--- src/rtl/demux_1x8_stream.sv ---
// 1-to-8 stream demultiplexer with valid/ready handshakes on both sides.
// Each output channel is a one-entry register; the destination comes from s or a round-robin pointer.
module demux_1x8_stream #(
    parameter int unsigned N = 3
) (
    input  logic         clk,
    input  logic         reset_n,
    input  logic [N-1:0] din,
    input  logic [2:0]   s,
    input  logic         rr_en,
    input  logic         in_valid,
    output logic         in_ready,
    output logic [N-1:0] y0,
    output logic [N-1:0] y1,
    output logic [N-1:0] y2,
    output logic [N-1:0] y3,
    output logic [N-1:0] y4,
    output logic [N-1:0] y5,
    output logic [N-1:0] y6,
    output logic [N-1:0] y7,
    output logic [7:0]   out_valid,
    input  logic [7:0]   out_ready,
    output logic [2:0]   ptr
);

    localparam int unsigned NumCh = 8;

    logic [N-1:0] data_q [NumCh];
    logic [7:0]   valid_q, valid_d;
    logic [2:0]   ptr_q, ptr_d;
    logic [2:0]   dest;
    logic         accept;
    logic [7:0]   fill;
    logic [7:0]   drain;

    always_comb begin
        dest     = rr_en ? ptr_q : s;
        // A full channel still accepts when its consumer drains it this cycle.
        in_ready = ~valid_q[dest] | out_ready[dest];
        accept   = in_valid & in_ready;
        fill     = '0;
        drain    = '0;
        valid_d  = '0;
        for (int i = 0; i < NumCh; i++) begin
            fill[i]    = accept && (dest == 3'(i));
            drain[i]   = valid_q[i] & out_ready[i];
            valid_d[i] = fill[i] | (valid_q[i] & ~drain[i]);
        end
        ptr_d = (accept && rr_en) ? ptr_q + 3'd1 : ptr_q;
    end

    always_ff @(posedge clk or negedge reset_n) begin
        if (!reset_n) begin
            valid_q <= '0;
            ptr_q   <= '0;
            for (int i = 0; i < NumCh; i++) begin
                data_q[i] <= '0;
            end
        end else begin
            valid_q <= valid_d;
            ptr_q   <= ptr_d;
            for (int i = 0; i < NumCh; i++) begin
                if (fill[i]) begin
                    data_q[i] <= din;
                end
            end
        end
    end

    assign y0        = data_q[0];
    assign y1        = data_q[1];
    assign y2        = data_q[2];
    assign y3        = data_q[3];
    assign y4        = data_q[4];
    assign y5        = data_q[5];
    assign y6        = data_q[6];
    assign y7        = data_q[7];
    assign out_valid = valid_q;
    assign ptr       = ptr_q;

endmodule

--- config.mk ---
export PLATFORM = asap7
export DESIGN_NAME = demux_1x8_stream
export DESIGN_NICKNAME = d
export VERILOG_FILES = /design/src/rtl/demux_1x8_stream.sv
export SDC_FILE = /design/constraint.sdc
export NUM_CORES = 1
export LEC_CHECK = 0
export BUFFER_PORTS_ARGS = -buffer_cell BUFx2_ASAP7_75t_R
export CORE_MARGIN = 0.5
export CORE_UTILIZATION = 54
export CORNER = TC
export CTS_BUF_LIST = BUFx16f_ASAP7_75t_R
export DETAILED_ROUTE_END_ITERATION = 10
export HOLD_SLACK_MARGIN = 6.0
export PLACE_DENSITY = 0.81
export SYNTH_ARGS = -nofsm -noshare
export SYNTH_HDL_FRONTEND = slang
export SYNTH_SLANG_ARGS = --single-unit
--- constraint.sdc ---
# times in ps, capacitances in fF
create_clock -name clk -period 346 [get_ports clk]
set_input_delay 69.2 -clock clk [delete_from_list [all_inputs] [get_ports clk]]
set_output_delay 69.2 -clock clk [all_outputs]
set_load 0.5 [all_outputs]
==> flow_summary_export.csv, run 1 <==
group,metric,value,unit
status,status,"finished, violations left",
status,violations,"setup timing",
worst_setup_path,path_class,"flip-flop to primary output",
worst_setup_path,r2r-end,"y2[0]",
worst_setup_path,required,277,ps
pwr,p_int,457,uW
clock_tree,htreeDepth,2,
timing,fmax,2830,MHz
pwr,p_total,666,uW
grt,grt_pass1_wl,935,microns
worst_setup_path,end_kind,"primary output",
worst_setup_path,slowest_delay,75,ps
timing,max_slew_margin,49.9,%
layout,nets,330,
drt,num_vias,2147,
die,fp.dieW,8.36,microns
synth,synthesis.area,29.2,sq um
timing,finalHoldViolCount,0,
drt,drt_wl_total,576,microns
worst_setup_path,reg2reg_depth,10,
timing,period_share,102,%
clock_tree,numCtsBuffers,5,
clock_tree,cts.sinks,35,
placement,placed_area,36.3,sq um
placement,gp_congestion,0.526,
timing,fin_skew,2.13,ps
die,num_io_pins,54,
layout,layout_commonest_cell,"BUFx2",
timing,drv_slew,0,
drt,vias_per_cell,5.85,
timing,fin_ws,-7.65,ps
synth,synth_area_leaders,"DFFASRHQNx1 (45%), OA21x2 (8.4%), NAND2x1 (7.2%)",
clock_tree,path_clk_slew,10,ps
worst_setup_path,cp_slowest_cell,"DFFASRHQNx1",
pwr,leakage,28.1,nW
synth,yosysSeqAreaShare,45.4,%
placement,hpwl,428,microns
layout,synthToLayoutAreaGrowth,33.0,%
worst_setup_path,cp_cell_sequence,"NAND2x2 > AND2x4 > AO211x2 > AND4x1 > AND2x4 > NOR2x1 > BUFx3",
clock_tree,cts_tree,"done",
drt,firstDrtPassIters,4,
pwr,sw_frac_of_total,31.4,%
worst_setup_path,r2r_start,"ptr[0]",
layout,antenna_cells,0,
layout,layout-drive-gt1-share,40.3,%
pwr,irDropWorstVdd,4090,uV
die,initial_utilization,55.0,%
layout,layout_common_cells,"BUFx2 (52), INVx1 (40), DFFASRHQNx1 (35), TIEHIx1 (35), OA21x2 (24)",
clock_tree,clock_latency,40,ps
synth,synth_area_per_cell,0.141,sq um
synth,netlist.area_leader.share,45.4,%
layout,final_cell_area,38.9,sq um
placement,numPortBuffers,53,
synth,yosys.area.top_type,"DFFASRHQNx1",
pwr,pwr-share-seq,34.7,%
grt,m3_usage,23.0,%
clock_tree,clockBufferDepth,2,
die,rows,27,
grt,use_m4,3.22,%
pwr,pwr-share-clk,23.2,%
grt,grt_use_m2,24.1,%
clock_tree,clockRootBuffer,"BUFx16f",
die,chipHeight,8.36,microns
synth,yosys_warnings,1,
pwr,pwr_density_cell,17100,mW/mm^2
drt,antenna_left,0,
synth,synth_cell_types,29,
drt,drt_iter0_markers,46,
timing,setup_viol_count_final,1,
worst_setup_path,r2r_slack,15,ps
drt,routedWlPerCell,1.57,microns
pwr,power_switching,209,uW
layout,fin_cells,367,
synth,synth-seq-cells,35,
worst_setup_path,cp.arrival,284,ps
timing,tightest_slew,160,ps
layout,post-route-util,73.2,%
grt,grt.overflow.total,0,
min_path,min_from,"out_ready[7]",
min_path,holdCritPathClass,"primary input to flip-flop",
min_path,hold_depth,2,
worst_setup_path,cp_max_fo,5,
pwr,combinationalPowerShare,42.1,%
layout,nFillCells,290,
grt,busiest_layer,"M2",
worst_setup_path,crit_path_frequent_cell,"AND2x4",
placement,place_inst,352,
synth,synthCells,208,
grt,grt_pass1_vias,2020,
drt,drc_errors,0,
grt,grt_max_degree,36,
worst_setup_path,cp-start-kind,"flip-flop",
timing,period_minus_slack,354,ps
die,dieArea,69.9,sq um
timing,rsz0062_at_grt,"yes",
die,core_area,53.1,sq um
grt,track_usage,11.0,%
run,maxCapViolCount,0,
min_path,hold_end,"out_valid[7]",
[flip-flops by register name, indices dropped and copies added, names as in the netlist]
register and flops:
ptr 3, y7 3, y1 3, y5 3
y0 3, out_valid 8, y3 3, y2 3
y6 3, y4 3
[Yosys cell counts]
master	instances
TIEHIx1	1
OR2x6	1
NOR3x1	1
AO21x1	12
NOR2x1	3
XNOR2x2	1
OR2x2	3
DFFASRHQNx1	35
AO211x2	5
BUFx2	4
INVx1	41
XNOR2x1	2
AND2x2	6
OAI21x1	10
NAND2x1	24
AO221x1	2
OR5x1	1
AND3x1	7
AOI211x1	3
NAND2x2	3
AND2x4	2
OR4x1	4
BUFx12f	1
AND4x1	2
BUFx3	2
OR3x1	6
INVx2	1
AO32x1	1
OA21x2	24
[area by class of cell]
cell class / instances / area (sq um) / share of cell area [%]
multi-input cells: 123 / 13.5 / 34.6
clock inverters: 3 / 0.204 / 0.525
tie cells: 35 / 1.53 / 3.94
flip-flops and latches: 35 / 13.3 / 34.1
well taps: 54 / 1.57 / 4.05
inverters: 42 / 1.87 / 4.80
clock buffers: 5 / 1.60 / 4.12
repair buffers: 70 / 5.37 / 13.8
[repair_timing]
action,CTS,global route
gates cloned,0,0
endpoints found under the setup margin,1,1
hold buffers,0,0
resized for setup,4,0
pin swaps,11,0
setup buffers,7,0
[kinds of logic (layout without fill, tap and decap cells)]
group                  Yosys count  after routing  share of synthesized area, %
XOR/XNOR                         3              3                          1.74
AO/OA/AOI/OAI                   57             57                          23.1
AND/OR/NAND/NOR                 63             63                          20.8
buffers and inverters           49            120                          8.82
other                            1             35                         0.150
flip-flops                      35             35                          45.4
[power by group through the flow]
stage / Combinational (mW) / Sequential (mW) / Clock [mW]
floorplan: 0.178 / 0.227 / 0
global placement: 0.257 / 0.234 / 0
detailed placement: 0.261 / 0.234 / 0
CTS: 0.281 / 0.231 / 0.155
global route: 0.293 / 0.235 / 0.160
finish: 0.280 / 0.231 / 0.154
[routing by layer]
| metal | routed length, microns | vias to the layer above | part of all wire (%) |
|---|---|---|---|
| M7 | 0 | - | 0 |
| M2 | 198 | 1152 | 34 |
| M4 | 51 | 33 | 8.9 |
| M5 | 21 | 0 | 3.6 |
| M6 | 0 | 0 | 0 |
| M1 | - | 842 | - |
| M3 | 304 | 120 | 53 |
[how the worst max path moves through the flow]
stage,startpoint,to,slack [ps]
CTS,ptr[0],in_ready,-6
global placement,rr_en,in_ready,-0.8
floorplan,rr_en,in_ready,33
finish,ptr[0],in_ready,-8
detailed placement,rr_en,in_ready,-2
global route,ptr[0],in_ready,-15
[worst max-delay path, delay by kind of cell (launching register included)]
family | cells | cell delay (ps)
and+or+nand+nor | 5 | 127
DFF | 1 | 75
buffers and inverters | 1 | 18
AOI/OAI and AO/OA | 1 | 23
[through the flow]
stage | setup WS (ps) | TNS (ps) | hold WS (ps)
5_1_grt | -15.3 | -15.3 | 42.0
4_1_cts | -6.14 | -6.14 | 41.7
2_1_floorplan | 33.5 | 0 | 48.0
3_3_place_gp | -0.764 | -0.764 | 62.4
6_report | -7.65 | -7.65 | 42.1
3_5_place_dp | -2.13 | -8.17 | 62.1
No activity file was read; power rests on OpenSTA's default activity.
==> inputs of run 2 (changes only) <==
--- a/config.mk
+++ b/config.mk
@@ -8,11 +8,12 @@
 export BUFFER_PORTS_ARGS = -buffer_cell BUFx2_ASAP7_75t_R
 export CORE_MARGIN = 0.5
-export CORE_UTILIZATION = 54
+export CORE_UTILIZATION = 45
 export CORNER = TC
 export CTS_BUF_LIST = BUFx16f_ASAP7_75t_R
 export DETAILED_ROUTE_END_ITERATION = 10
 export HOLD_SLACK_MARGIN = 6.0
-export PLACE_DENSITY = 0.81
+export PLACE_DENSITY = 0.7
 export SYNTH_ARGS = -nofsm -noshare
 export SYNTH_HDL_FRONTEND = slang
 export SYNTH_SLANG_ARGS = --single-unit
+export TNS_END_PERCENT = 10
==> constraint.sdc (replaced) <==
# times in ps, capacitances in fF
create_clock -name clk -period 346 [get_ports clk]
set_input_delay 34.6 -clock clk [delete_from_list [all_inputs] [get_ports clk]]
set_output_delay 34.6 -clock clk [all_outputs]
set_load 0.5 [all_outputs]
==> run 2 against run 1 <==
The run now ends clean. Largest power group unchanged. Cell count is 2.2% lower. Non-clock buffer count is 12 lower. Design area is 2.4% lower. Critical path type unchanged. Combinational power is 5% lower. Fmax is 4.2% higher. Global-route usage is 2.0 points lower. Clock-buffer cell count stayed put. Die area is 18% higher. Worst hold slack worse by 34 ps.
==> flow_summary_export.csv, run 2 (same netlist as run 1, synthesis figures left out) <==
group,metric,value,unit
die,dieArea,82.1,sq um
placement,gp_congestion,0.506,
min_path,min_from,"out_ready[2]",
timing,rsz0062_at_grt,"no",
timing,drv_slew,0,
timing,tightest_slew,157,ps
die,fp.dieW,9.06,microns
drt,antenna_left,0,
timing,max_slew_margin,51.0,%
grt,grt_pass1_vias,2004,
layout,layout-drive-gt1-share,38.2,%
layout,synthToLayoutAreaGrowth,29.8,%
grt,grt_max_degree,36,
grt,track_usage,8.95,%
drt,wl_m3,288,microns
timing,fin_ws,6.53,ps
worst_setup_path,path_class,"flip-flop to primary output",
drt,top_layer_used,"M5",
timing,period_share,98.1,%
min_path,holdCritPathClass,"primary input to flip-flop",
worst_setup_path,cp-start-kind,"flip-flop",
worst_setup_path,cp_max_fo,5,
clock_tree,cts.sinks,35,
layout,final_cell_area,38.0,sq um
drt,drc_errors,0,
timing,finalHoldViolCount,0,
worst_setup_path,end_kind,"primary output",
layout,largest_register_ffs,8,
run,maxCapViolCount,0,
drt,drt_iter0_markers,32,
layout,post-route-util,60.6,%
die,core_area,62.6,sq um
clock_tree,path_clk_slew,11,ps
drt,firstDrtPassIters,2,
clock_tree,htreeDepth,2,
clock_tree,cts_tree,"done",
placement,hpwl,411,microns
die,rows,29,
clock_tree,clock_latency,40,ps
layout,nFillCells,364,
timing,final.setup.tns,0,ps
timing,setup_viol_count_final,0,
clock_tree,clockRootBuffer,"BUFx16f",
drt,num_vias,2166,
pwr,pwr_density_cell,17100,mW/mm^2
timing,fmax,2950,MHz
grt,grt.overflow.total,0,
clock_tree,hold_buffers,0,
pwr,irDropWorstVdd,4070,uV
clock_tree,numCtsBuffers,5,
timing,period_minus_slack,339,ps
drt,vias_per_cell,6.03,
drt,wl_m4,49,microns
drt,drt-m2-wl,214,microns
pwr,leakage,26.6,nW
die,num_io_pins,54,
placement,numPortBuffers,53,
worst_setup_path,cp.arrival,305,ps
drt,routedWlPerCell,1.58,microns
timing,fin_skew,2.60,ps
grt,grt_pass1_wl,906,microns
layout,nets,318,
status,status,"completed",
layout,layout_commonest_cell,"BUFx2",
worst_setup_path,required,311,ps
die,initial_utilization,46.7,%
pwr,p_total,650,uW
placement,placed_area,35.6,sq um
layout,layout_common_cells,"BUFx2 (53), INVx1 (41), DFFASRHQNx1 (35), TIEHIx1 (35), OA21x2 (24)",
die,chipHeight,9.06,microns
layout,antenna_cells,0,
clock_tree,clockBufferDepth,2,
worst_setup_path,r2r_start,"ptr[0]",
placement,dp_slack,20.0,ps
worst_setup_path,cp-startpoint,"ptr[0]",
drt,drt_wl_total,569,microns
==> run 2: changes by cell type in the layout (fill, tap and decap cells not counted) <==
cell	delta
BUFx3	-13
AND4x1	-2
INVx2	-1
BUFx2	+1
INVx1	+1
AND4x2	+2
==> run 2: final cells by class <==
cell class	instances	area (sq um)	area share [%]
multi-input combinational	123	13.5	35.6
inverter	42	1.85	4.88
tie	35	1.53	4.03
sequential	35	13.3	35.0
timing repair buffer	58	4.30	11.3
tap	58	1.69	4.46
clock inverter	3	0.204	0.538
clock buffer	5	1.60	4.23
==> run 2: stage by stage <==
step / cells / hold WS [ps]
after floorplan: 242 / 13.4
after global placement: 346 / 50.0
after detailed placement: 346 / 49.5
after CTS: 357 / 7.47
after global routing: 359 / 6.69
final: 359 / 8.05
==> run 2: critical path, cell delays in order, from the launching register on <==
cell,delay (ps)
DFFASRHQNx1,75
NAND2x2,33
AND2x4,29
AO211x2,24
AND4x2,46
AND2x4,26
NOR2x1,10
BUFx2,19
==> run 2: report_power, final <==
part / total, mW / internal [mW] / switching, mW
clock network: 0.154 / 0.102 / 0.0515
logic: 0.265 / 0.151 / 0.114
registers: 0.231 / 0.191 / 0.0399
==> run 2: per-layer routing <==
metal | GRT usage (%) | vias to the layer above
M1 | - | 819
M2 | 19.9 | 1170
M3 | 18.7 | 146
M4 | 2.70 | 31
M5 | 2.16 | 0
M6 | 0 | 0
M7 | 0 | -
==> run 2: timing repair <==
| action | CTS | global route |
|---|---|---|
| setup buffers | 3 | 2 |
| gates cloned | 0 | 0 |
| pin swaps | 1 | 2 |
| setup endpoints to repair | 1 | 1 |
| resized for setup | 2 | 2 |
==> run 2: worst paths after layout <==
check | cells past startpoint | to | slack, ps
setup / recovery | 7 | in_ready | 7
hold / removal | 2 | out_valid[2] | 8
setup reg to reg | 7 | y2[1] | 24
hold reg to reg | 1 | out_valid[1] | 63
max in group asynchronous | 1 | y0[0] | 291
min in group asynchronous | 1 | y3[0] | 21
